===== src/rtl/bcd_event_counter.sv =====
// Six-digit BCD event counter with start/stop/clear control and a synchronised event input.
// Define BCD_CNT_SATURATE_EN to hold the count at 999999 instead of wrapping to 000000.
module bcd_event_counter #(
    parameter int SYNC_STAGES = 2
) (
    input  logic            clk,
    input  logic            rst,
    input  logic            evt_in,
    input  logic            start,
    input  logic            stop,
    input  logic            clear,
    output logic [5:0][3:0] reg_cnt_cod,
    output logic            sw_led_ena,
    output logic            ovf
);

    typedef enum logic [1:0] {
        IDLE = 2'd0,
        RUN  = 2'd1,
        HOLD = 2'd2
    } state_t;

    state_t                 state;
    state_t                 state_nxt;
    logic [SYNC_STAGES-1:0] sync_q;
    logic                   sync_prev;
    logic                   evt_pulse;
    logic [5:0][3:0]        cnt;
    logic [5:0][3:0]        cnt_inc;
    logic                   carry;
    logic                   cnt_full;

    // Synchroniser, edge detect and a registered one-cycle event pulse.
    // NOTE: clocked state uses non-blocking (<=) so every flop samples pre-edge values.
    always_ff @(posedge clk) begin
        if (rst) begin
            sync_q    <= '0;
            sync_prev <= 1'b0;
            evt_pulse <= 1'b0;
        end else begin
            sync_q    <= {sync_q[SYNC_STAGES-2:0], evt_in};
            sync_prev <= sync_q[SYNC_STAGES-1];
            evt_pulse <= sync_q[SYNC_STAGES-1] & ~sync_prev;
        end
    end

    // Single-cycle decimal ripple: each digit at 9 rolls over and passes the carry up.
    // NOTE: every always_comb output gets a default first so no path can infer a latch.
    always_comb begin
        cnt_inc = cnt;
        carry   = 1'b1;
        for (int i = 0; i < 6; i++) begin
            if (carry) begin
                if (cnt[i] == 4'd9) begin
                    cnt_inc[i] = 4'd0;
                end else begin
                    cnt_inc[i] = cnt[i] + 4'd1;
                    carry      = 1'b0;
                end
            end
        end
    end

    assign cnt_full = (cnt == 24'h999999);

    // clear outranks start/stop and leaves the state where it is.
    always_comb begin
        state_nxt = state;
        if (!clear) begin
            case (state)
                IDLE:    if (start) state_nxt = RUN;
                RUN:     if (stop)  state_nxt = HOLD;
                HOLD:    if (start) state_nxt = RUN;
                default: state_nxt = IDLE;
            endcase
        end
    end

    always_ff @(posedge clk) begin
        if (rst) begin
            state       <= IDLE;
            cnt         <= '0;
            reg_cnt_cod <= '0;
            sw_led_ena  <= 1'b0;
            ovf         <= 1'b0;
        end else begin
            state      <= state_nxt;
            sw_led_ena <= (state != IDLE);
            if (clear) begin
                cnt         <= '0;
                ovf         <= 1'b0;
                reg_cnt_cod <= '0;
            end else begin
                // The live count is frozen outside RUN, so HOLD keeps showing the stop-cycle value.
                reg_cnt_cod <= (state == IDLE) ? '0 : cnt;
                if (state == RUN && evt_pulse) begin
                    if (cnt_full) ovf <= 1'b1;
`ifdef BCD_CNT_SATURATE_EN
                    if (!cnt_full) cnt <= cnt_inc;
`else
                    cnt <= cnt_inc;
`endif
                end
            end
        end
    end

endmodule


===== config.mk =====
export PLATFORM = ihp-sg13g2
export DESIGN_NAME = bcd_event_counter
export DESIGN_NICKNAME = d
export VERILOG_FILES = /design/src/rtl/bcd_event_counter.sv
export SDC_FILE = /design/constraint.sdc
export NUM_CORES = 1
export LEC_CHECK = 0
export BUFFER_PORTS_ARGS = -buffer_cell sg13g2_buf_2
export CAP_MARGIN = 10
export CORE_ASPECT_RATIO = 1.1
export CORE_MARGIN = 35
export CORE_UTILIZATION = 50
export DETAILED_ROUTE_END_ITERATION = 10
export GPL_TIMING_DRIVEN = 1
export PLACE_DENSITY = 0.73
export SLEW_MARGIN = 20
export SYNTH_ARGS = -nofsm -noshare
export SYNTH_HDL_FRONTEND = slang
export SYNTH_SLANG_ARGS = --single-unit

===== constraint.sdc =====
create_clock -name clk -period 2.2 [get_ports clk]
set_input_delay 0.11 -clock clk [delete_from_list [all_inputs] [get_ports clk]]
set_output_delay 0.11 -clock clk [all_outputs]
set_load 0.005 [all_outputs]

# == After elaboration in Yosys (flattened, before gate mapping) ==
# Cells that the tools add are included.
# totals
reg_bits,56
wordCells,69
# op_classes
n_bitwise,3
eq_ne,11
n_reduce_logical,13
muxes,18
add_sub_neg,6
# op_table
op,n
$add 4x1->4 const B,6
$eq 24x24->1 const B,1
$eq 4x4->1 const B,6
$mux 4,6
$reduce_and 2->1,6
$mux 1,9
$mux 2,2
$pmux 2 s2,1
$reduce_or 2->1,2
$reduce_and 3->1,1
$reduce_or 3->1,1
$eq 2x1->1 const B,1
$eq 2x2->1 const B,1
$logic_not 2->1,1
$ne 2x1->1 const B,1
$ne 2x2->1 const B,1
$not 1->1,2
$reduce_bool 2->1,1
$and 1x1->1,1
$logic_and 1x1->1,1

# == Logic depth before layout (Yosys ltp) ==
# Gate-level depths: netlist of the first run.
# depth
depth_word,7
depth_mapped,6
ltp_nobuf,5

# == Worst setup path before layout of the first run ==
# Ideal clock, no wire load.
# synth_path
path_kind,register -> register
start,register state[0]
end,register cnt[16] (netlist name)
path_slack_ns,0.951
t_arrival_ns,1.127
path_buffers,0
setup_time_ns,0.122
path_stages_with_launch,6
path_cell_list,dfrbpq_1 > nand3b_1 > nor4_2 > nand3_1 > nor3_1 > mux2_1
# synth_via
elab_chain_cells,3
# synth_lines
element,line_no,source
"start, declared",23,state_t state;
"start signal, assigned",87,state <= state_nxt;
$eq 2x1->1,96,if (state == RUN && evt_pulse) begin
$logic_and 1x1->1,96,
$reduce_and 2->1 (no source line),n/a,
"end signal, assigned",101,cnt <= cnt_inc;
"end, declared",28,logic [5:0][3:0] cnt;
# Every way passes these cells.
# A chain may end at the register's enable or synchronous reset.

# == Final worst setup path of the first run ==
# layout_path
start,register state[0]
end,register ovf
# layout_via
elab_chain_cells,3
# layout_lines
element,line_no,source
$eq 2x1->1,96,
$logic_and 1x1->1,96,
$reduce_and 2->1 (no source line),n/a,
"end signal, assigned",85,ovf <= 1'b0;
"end signal, assigned",91,ovf <= 1'b0;
"end signal, assigned",97,if (cnt_full) ovf <= 1'b1;
"end, declared",14,output logic ovf
# Every way passes these cells.

==> flow_summary.json, run 1 <==
{
  "tap-cell-count": 0,
  "p_per_area_nw_per_um2": 333.6,
  "syn-cell-area_um2": 4436,
  "crit_fanout": 7,
  "final_period_minus_worst_setup_slack_ns": 1.563,
  "grtUsageTotal_pct": 3.317,
  "critPathSlowestCell": "sg13g2_nand4_1",
  "detailedRoute.firstPassIterationCount": 4,
  "layout.cell_area.non_filler_um2": 5262,
  "synth_sequential_area_ratio_pct": 61.84,
  "grt_overflow_total": 0,
  "grt_start_max_net_pins": 9,
  "setup_viol": 0,
  "clock_sinks": 56,
  "timing.critical_path.to_type": "flip-flop",
  "die_area_um2": 26970,
  "hold_viol": 0,
  "ctsLongestPathBuffers": 2,
  "post-cts-setup-buffer-count": 0,
  "grt_pass1_vias": 1655,
  "post_cts_resize_count": 0,
  "cts_inserted_buffers": 9,
  "syn_inst": 236,
  "numPortBuffers": 31,
  "die-height_um": 168.8,
  "fin_setup_tns_ns": 0,
  "crit_type": "flip-flop to flip-flop",
  "areaGrowthSynthToFinish_pct": 18.61,
  "drive_gt1_share_pct": 12.61,
  "hold_end": "sync_q[0]",
  "status": "finished, final reports clean",
  "timing.fmax_mhz": 639.8,
  "post_place_cells": 324,
  "globalplace.congestion": 0.5092,
  "dominantRegCellSynth": "sg13g2_dfrbpq_1",
  "cts_tree": "done",
  "critical_path.reg2reg.startpoint": "state[0]",
  "ir_drop_mv": 2.359,
  "drt.antenna.violating_nets": 0,
  "worst-endpoint-arrival_ns": 1.67,
  "clk_root_buffer_cell": "sg13g2_buf_4",
  "leakage_power_of_the_design_nw": 216.2,
  "startpoint_class_of_the_critical_path": "flip-flop",
  "min-delay-start": "evt_in",
  "grt_setup_unrepaired": "no",
  "htree_levels": 3,
  "worstSetupPathDepth": 5,
  "drt-initial-drc-count": 82,
  "detailed_place_hpwl_um": 5014,
  "drcViolationCount": 0,
  "synthesis.area_per_instance_um2": 18.80,
  "slowest_delay_ns": 0.38,
  "drt-vias-per-instance": 4.991,
  "final_max_slew_viol_count": 0,
  "row_count": 25,
  "worstPathCellList": "nand3b_1 -> nor4_2 -> nand4_1 -> or3_1 -> a21oi_1",
  "timing.hold.worst_path_depth": 2,
  "critPathTopFamily": "simple AND/OR/NAND/NOR gates",
  "clkSlewWorstSetupHoldPaths_ns": 0.05,
  "r2r.worst_path.cells": 5,
  "grt_antenna_before_repair": 0,
  "detail_route.wl_per_cell_um": 19.23,
  "io_pins": 32,
  "timing_worst_slew_pin_value_ns": 0.3288,
  "drt_wl_total_um": 6403,
  "drv_fanout": 0,
  "min_path_type": "input port to flip-flop",
  "core-area_um2": 8482,
  "grt_pass1_wl_um": 10120,
  "finish.cell_count_without_fillers": 333,
  "worst_hold_slack_ns": 0.02586,
  "n_antenna_cell": 0,
  "post_place_instance_area_um2": 5131,
  "via_count": 1662,
  "maximum_capacitance_violations": 0,
  "number_of_distinct_library_cells_after_synthesis": 26,
  "worst-r2r-setup-slack_ns": 0.64,
  "post-route-period-util_pct": 71.04,
  "ys.warnings.count": 1,
  "layout.nets": 341,
  "die_width_um": 159.8,
  "timing.clock.skew_ns": 0.004371,
  "worstSkewPairLatency_ns": 0.23,
  "timing.rr.end": "ovf",
  "critPathBufInv": 0,
  "cts.hold.buffers_added": 0,
  "postSynthRegisterBits": 56,
  "maxSlewHeadroom_pct": 86.89,
  "worstPathRequired_ns": 2.31,
  "layout.cells.most_common_list": "56 x sg13g2_dfrbpq_1, 56 x sg13g2_tiehi, 31 x sg13g2_buf_2",
  "start_util_pct": 52.30
}
## through the flow
| stage | util, % | total power (W) | setup slack (ns) |
|---|---|---|---|
| floorplan | - | 0.001419 | 0.9510 |
| global placement | 60.49 | 0.001429 | 0.7278 |
| detailed placement | 60.49 | 0.001430 | 0.6877 |
| CTS | 62.03 | 0.001773 | 0.6623 |
| global route | 62.03 | 0.001809 | 0.4927 |
| finish | 62.03 | 0.001755 | 0.6371 |
## registers in the layout (all words and copies together) (netlist names)
| signal | cells |
|---|---|
| cnt | 24 |
| reg_cnt_cod | 24 |
| state | 2 |
| sync_q | 2 |
| evt_pulse | 1 |
| ovf | 1 |
| sw_led_ena | 1 |
| sync_prev | 1 |
## synthesized netlist by cell type (6+ instances only)
cell / count / area, µm²
sg13g2_nand2_1: 12 / 87.09
sg13g2_o21ai_1: 11 / 99.79
sg13g2_a21oi_1: 6 / 54.43
sg13g2_nand4_1: 10 / 108.9
sg13g2_nand2b_1: 11 / 99.79
sg13g2_dfrbpq_1: 56 / 2743
sg13g2_inv_1: 12 / 65.32
sg13g2_nand3_1: 8 / 72.58
sg13g2_nor2b_1: 10 / 90.72
sg13g2_mux2_1: 6 / 108.9
sg13g2_nor2_1: 25 / 181.4
sg13g2_buf_1: 8 / 58.06
sg13g2_and2_1: 30 / 272.2
## worst register-to-register path: cells and delay by family, from the launching register on
family	cells	stage delay, ns
and+or+nand+nor	4	1.13
DFF	1	0.24
AOI/OAI and AO/OA	1	0.07
## kinds of logic after synthesis
logic type      count (synthesis)  share of synthesized area [%]
flops                          56                          61.84
buf+inv                        20                          2.781
mux                             6                          2.454
compound gates                 21                          4.538
xor+xnor                        9                          2.945
other cells                     1                         0.1636
simple gates                  123                          25.28
## cell type report
| cell class | instances | area (µm²) |
|---|---|---|
| clock buffers | 9 | 130.6 |
| flip-flops and latches | 56 | 2743 |
| tie cells | 56 | 406.4 |
| repair buffers | 41 | 353.8 |
| fillers | 465 | 3221 |
| inverters | 12 | 65.32 |
| multi-input cells | 159 | 1562 |
## layer usage
metal | routed length (µm) | GRT usage [%] | share of wire [%]
Metal3 | 2741 | 5.192 | 43
Metal5 | 0 | 0 | 0
Metal4 | 29 | 0 | 0.45
Metal2 | 3631 | 8.421 | 57
## power breakdown
group | total, W | switching [W] | internal, W
Combinational | 0.0000325 | 0.0000244 | 0.00000799
Clock | 0.000344 | 0.000193 | 0.000151
Sequential | 0.00138 | 0.00000191 | 0.00138
Total | 0.00176 | 0.000219 | 0.00154
## how the worst max path moves through the flow
| stage | start | end |
|---|---|---|
| floorplan | state[0] | cnt[16] |
| global placement | state[0] | cnt[16] |
| detailed placement | state[0] | cnt[16] |
| CTS | state[0] | ovf |
| global route | state[0] | cnt[22] |
| finish | state[0] | ovf |
No activity file was read; power rests on OpenSTA's default activity.
==> inputs of run 2 (changes only) <==
==> constraint.sdc (replaced) <==
create_clock -name clk -period 1.5 [get_ports clk]
set_input_delay 0.075 -clock clk [delete_from_list [all_inputs] [get_ports clk]]
set_output_delay 0.075 -clock clk [all_outputs]
set_load 0.005 [all_outputs]
==> run 2 against run 1 <==
  * First-iteration DRC count shrank 24%
  * Die area is the same
  * Hold slack better by 0.015 ns
==> flow_summary.json, run 2 (synthesis gave the netlist of run 1 again) <==
{
  "layout.nets": 348,
  "post-route-period-util_pct": 92.14,
  "numPortBuffers": 31,
  "grt_pass1_wl_um": 10560,
  "finalPower_w": 0.002589,
  "tap-cell-count": 0,
  "r2r.worst_path.cells": 7,
  "die_width_um": 159.8,
  "final_period_minus_worst_setup_slack_ns": 1.382,
  "crit_type": "flip-flop to flip-flop",
  "timing_worst_slew_pin_value_ns": 0.3135,
  "cp_common_cell": "sg13g2_buf_1",
  "grt_start_max_net_pins": 9,
  "hold_end": "state[0]",
  "startpoint_class_of_the_critical_path": "flip-flop",
  "slowest_delay_ns": 0.25,
  "cts_inserted_buffers": 9,
  "crit_fanout": 6,
  "final_max_slew_viol_count": 0,
  "critPathBufInv": 2,
  "via_count": 1672,
  "leakage_power_of_the_design_nw": 218.1,
  "clk_root_buffer_cell": "sg13g2_buf_4",
  "routedLengthmetal2_um": 3883,
  "row_count": 25,
  "largest_regs": "cnt x24, reg_cnt_cod x24",
  "worstPathRequired_ns": 1.61,
  "detail_route.wl_per_cell_um": 20.02,
  "worst-endpoint-arrival_ns": 1.49,
  "globalplace.congestion": 0.5094,
  "post-cts-setup-buffer-count": 0,
  "worstPathCellList": "nand3b_1 -> nor4_2 -> buf_1 -> buf_1 -> nand2_1 -> or3_1 -> a21oi_1",
  "n_antenna_cell": 0,
  "maximum_capacitance_violations": 0,
  "drt_wl_total_um": 6807,
  "clock_sinks": 56,
  "grt_setup_unrepaired": "no",
  "fin_setup_tns_ns": 0,
  "min_path_type": "input port to flip-flop",
  "drt-vias-per-instance": 4.918,
  "timing.hold.worst_path_depth": 3,
  "status": "finished, final reports clean",
  "clkSlewWorstSetupHoldPaths_ns": 0.05,
  "top_layer_used": "Metal4",
  "hold_viol": 0,
  "timing.critical_path.to_type": "flip-flop",
  "die_area_um2": 26970,
  "cts_tree": "done",
  "start_util_pct": 52.30,
  "p_per_area_nw_per_um2": 486.3,
  "die-height_um": 168.8,
  "post_cts_resize_count": 0,
  "critPathSlowestCell": "sg13g2_nor4_2",
  "grt_antenna_before_repair": 0,
  "layout.cells.most_common_list": "56 x sg13g2_dfrbpq_1, 56 x sg13g2_tiehi, 32 x sg13g2_buf_2",
  "grtUsageTotal_pct": 3.450,
  "maxSlewHeadroom_pct": 87.50,
  "setup_viol": 0,
  "htree_levels": 3,
  "critical_path.reg2reg.startpoint": "state[0]",
  "wl_metal4_um": 58,
  "core-area_um2": 8482,
  "areaGrowthSynthToFinish_pct": 20.00,
  "grt_overflow_total": 0,
  "drcViolationCount": 0,
  "grt_pass1_vias": 1649,
  "ir_drop_mv": 3.236,
  "timing.rr.end": "cnt[5]",
  "timing.fmax_mhz": 723.6,
  "detailed_place_hpwl_um": 5325,
  "route.metal3.wl_um": 2865,
  "drive_gt1_share_pct": 12.65,
  "timing.clock.skew_ns": 0.004178,
  "io_pins": 32,
  "drt.antenna.violating_nets": 0,
  "detailedRoute.firstPassIterationCount": 4,
  "worst-r2r-setup-slack_ns": 0.12,
  "critPathTopFamily": "simple AND/OR/NAND/NOR gates",
  "worstSkewPairLatency_ns": 0.23,
  "drv_fanout": 0,
  "min-delay-start": "start",
  "ctsLongestPathBuffers": 2,
  "drt-initial-drc-count": 62
}
-- run 2: layout make-up --
type,instances,area (µm²)
Timing Repair Buffer,48,415.5
Fill cell,441,3159
Multi-Input combinational cell,159,1562
Clock buffer,9,130.6
Tie cell,56,406.4
Sequential cell,56,2743
Inverter,12,65.32
-- run 2: worst max path at each step --
stage                        start  endpoint  cells past startpoint
final                     state[0]    cnt[5]                      7
after global routing      state[0]    cnt[7]                      7
after detailed placement  state[0]    cnt[5]                      7
after floorplan           state[0]   cnt[16]                      5
after CTS                 state[0]    cnt[5]                      7
after global placement    state[0]    cnt[5]                      7
-- run 2: per-layer routing --
metal / track usage (%) / vias to the layer above
Metal5: 0 / -
Metal4: 0 / 0
Metal3: 5.358 / 9
Metal2: 8.815 / 688
Metal1: - / 975
-- run 2: stage by stage --
stage	util (%)	hold slack, ns	setup WS (ns)	cell area, µm²	instances
floorplan	-	0.1651	0.2510	4835	291
global placement	61.03	0.2175	0.1700	5176	330
detailed placement	61.03	0.2301	0.1076	5176	330
CTS	62.76	0.02798	0.08878	5323	340
global route	62.76	0.02703	0.007169	5323	340
finish	62.76	0.04054	0.1180	5323	340
-- run 2: timing repair --
item / in CTS / in global routing
endpoints found under the hold margin: 1 / 0
endpoints found under the setup margin: 0 / 2
hold buffers: 1 / 0
-- run 2: power breakdown --
part           total [W]  internal [W]  switching [W]
combinational  0.0000503     0.0000135      0.0000368
sequential       0.00202       0.00202     0.00000255
clock           0.000517      0.000221       0.000295
total            0.00259       0.00225       0.000335
-- run 2: worst reg2reg max path, stage by stage (launching register included) --
cell	delay [ns]
sg13g2_dfrbpq_1	0.24
sg13g2_nand3b_1	0.14
sg13g2_nor4_2	0.25
sg13g2_buf_1	0.19
sg13g2_buf_1	0.13
sg13g2_nand2_1	0.10
sg13g2_or3_1	0.15
sg13g2_a21oi_1	0.07
==> inputs of run 3 (changes only) <==
--- a/config.mk
+++ b/config.mk
@@ -5,6 +5,7 @@
 export SDC_FILE = /design/constraint.sdc
 export NUM_CORES = 1
 export LEC_CHECK = 0
+export ABC_AREA = 1
 export BUFFER_PORTS_ARGS = -buffer_cell sg13g2_buf_2
 export CAP_MARGIN = 10
 export CORE_ASPECT_RATIO = 1.1
==> run 3 against run 2 <==
  * Non-clock buffer count fell by 9
  * First-iteration DRC count is 53% higher
  * Final area decreased by 2.2%
  * Sequential share of layout area increased by 1.1 points
  * Via count is 3.5% higher
  * Hold slack improved by 0.045 ns
  * Total power is 0.10% higher
  * Global-route usage increased by 0.097 points
  * Critical endpoint is now reg_cnt_cod[6]
  * Largest power group unchanged
  * Highest routed layer unchanged
==> flow_summary.json, run 3 <==
{
  "drt.antenna.violating_nets": 0,
  "layout.area.seq_um2": 2743,
  "die_area_um2": 26760,
  "worst-endpoint-arrival_ns": 1.28,
  "post-cts-setup-buffer-count": 0,
  "layout.nets": 361,
  "leakage_power_of_the_design_nw": 210.6,
  "worst-r2r-setup-slack_ns": 0.34,
  "grt_start_max_net_pins": 9,
  "fin_setup_tns_ns": 0,
  "cts_inserted_buffers": 9,
  "areaGrowthSynthToFinish_pct": 18.99,
  "post_cts_resize_count": 0,
  "grt_pass1_wl_um": 10860,
  "p_per_area_nw_per_um2": 497.7,
  "r2r.worst_path.cells": 6,
  "yosys_top_cell_area_share_pct": 62.69,
  "setup_viol": 0,
  "timing_worst_slew_pin_value_ns": 0.2927,
  "post-route-period-util_pct": 78.19,
  "grt_pass1_vias": 1759,
  "postSynthRegisterBits": 56,
  "min_path_type": "input port to flip-flop",
  "critPathCapture": "reg_cnt_cod[6]",
  "dominantRegCellSynth": "sg13g2_dfrbpq_1",
  "final_period_minus_worst_setup_slack_ns": 1.173,
  "die_width_um": 159.2,
  "post_synth_main_area_contributors": "sg13g2_dfrbpq_1 63%, sg13g2_nor2_1 9.0%, sg13g2_nand2_1 5.8%",
  "via_count": 1730,
  "synth.top_cells.by_count": "56 x sg13g2_dfrbpq_1, 54 x sg13g2_nor2_1, 35 x sg13g2_nand2_1, 30 x sg13g2_inv_1, 17 x sg13g2_nor3_1",
  "multi_input_comb_area_um2": 1393,
  "worstSetupStartpoint": "rst",
  "largest_regs": "cnt x24, reg_cnt_cod x24",
  "synth_largest_area_cell": "sg13g2_dfrbpq_1",
  "die-height_um": 168.1,
  "timing.fmax_mhz": 852.6,
  "worstPathRequired_ns": 1.61,
  "grt_setup_unrepaired": "no",
  "clk_root_buffer_cell": "sg13g2_buf_4",
  "syn_inst": 256,
  "globalplace.congestion": 0.4857,
  "clock_sinks": 56,
  "drv_fanout": 0,
  "drcViolationCount": 0,
  "worstSkewPairLatency_ns": 0.23,
  "number_of_fill_cells": 472,
  "drt_wl_total_um": 6618,
  "maxSlewHeadroom_pct": 88.33,
  "timing.hold.worst_path_depth": 4,
  "final_max_slew_viol_count": 0,
  "synth_sequential_area_ratio_pct": 62.69,
  "synthesis.area_per_instance_um2": 17.10,
  "clkSlewWorstSetupHoldPaths_ns": 0.05,
  "cts_tree": "done",
  "maximum_capacitance_violations": 0,
  "ys.warnings.count": 1,
  "htree_levels": 3,
  "grtUsageTotal_pct": 3.547,
  "layout.cells.most_common_list": "56 x sg13g2_dfrbpq_1, 56 x sg13g2_tiehi, 54 x sg13g2_nor2_1",
  "crit_type": "input port to flip-flop",
  "ctsLongestPathBuffers": 2,
  "yosys.cell_count.top_type": "sg13g2_dfrbpq_1",
  "core-area_um2": 8392,
  "grt_antenna_before_repair": 0,
  "drt-vias-per-instance": 4.901,
  "drive_gt1_share_pct": 13.88,
  "drt-initial-drc-count": 95,
  "timing.rr.end": "cnt[17]",
  "timing.clock.skew_ns": 0.004253,
  "crit_fanout": 8,
  "io_pins": 32,
  "detailed_place_hpwl_um": 5371,
  "status": "finished, final reports clean",
  "number_of_distinct_library_cells_after_synthesis": 26,
  "hold_viol": 0,
  "startpoint_class_of_the_critical_path": "input port",
  "syn-cell-area_um2": 4376,
  "worst_hold_slack_ns": 0.08550,
  "n_antenna_cell": 0,
  "tap-cell-count": 0,
  "detailedRoute.firstPassIterationCount": 4,
  "start_util_pct": 52.15,
  "critical_path.reg2reg.startpoint": "state[0]",
  "numPortBuffers": 31,
  "row_count": 25,
  "grt_overflow_total": 0,
  "timing.critical_path.to_type": "flip-flop",
  "ir_drop_mv": 2.733,
  "detail_route.wl_per_cell_um": 18.75
}
run 3: cell type report:
class                      instances  area share, %
clock buffer                       9          2.509
sequential                        56          52.68
multi-input combinational        162          26.76
tie                               56          7.805
timing repair buffer              39          6.899
inverter                          31          3.345
run 3: worst min-delay path by stage:
stage,slack [ns],start,to
6_report,0.09,clear,state[1]
5_1_grt,0.08,clear,state[1]
4_1_cts,0.004,rst,sync_q[1]
3_5_place_dp,0.23,sync_prev,evt_pulse
3_3_place_gp,0.23,sync_prev,evt_pulse
2_1_floorplan,0.13,rst,state[1]
run 3: per-stage QoR:
stage	instance area, µm²	instances	power (W)	worst slack, ns	utilization (%)
finish	5207	353	0.002591	0.3271	62.05
global route	5207	353	0.002675	0.1732	62.05
CTS	5191	352	0.002607	0.3229	61.86
detailed placement	5044	342	0.002107	0.3258	60.11
global placement	5044	342	0.002105	0.3648	60.11
floorplan	4776	311	0.002091	0.5222	-
run 3: cells by family after synthesis:
logic type,after synthesis,synth area share (%)
and+or+nand+nor,140,26.33
DFF,56,62.69
buffers and inverters,37,5.307
AOI/OAI and AO/OA,16,3.524
xor gates and xnor gates,6,1.990
other,1,0.1658
run 3: repair_timing:
item	CTS	global route
endpoints found under the setup margin	0	0
hold buffers	1	1
endpoints found under the hold margin	1	1
run 3: worst max-delay path, cell delays in order:
cell and delay (ns):
sg13g2_dlygate4sd3_1 0.36, sg13g2_buf_2 0.11, sg13g2_nor2_1 0.16, sg13g2_o21ai_1 0.21, sg13g2_buf_1 0.17, sg13g2_buf_2 0.13
sg13g2_nor2b_1 0.06
run 3: routing by layer:
layer,GRT usage [%],wire length (µm),vias to the layer above
Metal5,0,0,-
Metal4,0,110,0
Metal3,5.052,2637,23
Metal2,9.654,3870,715
Metal1,-,-,992
run 3: power by group:
group	total [W]	switching [W]	internal [W]
clock network	0.000508	0.000287	0.000221
registers	0.00203	0.00000410	0.00202
logic	0.0000561	0.0000400	0.0000161
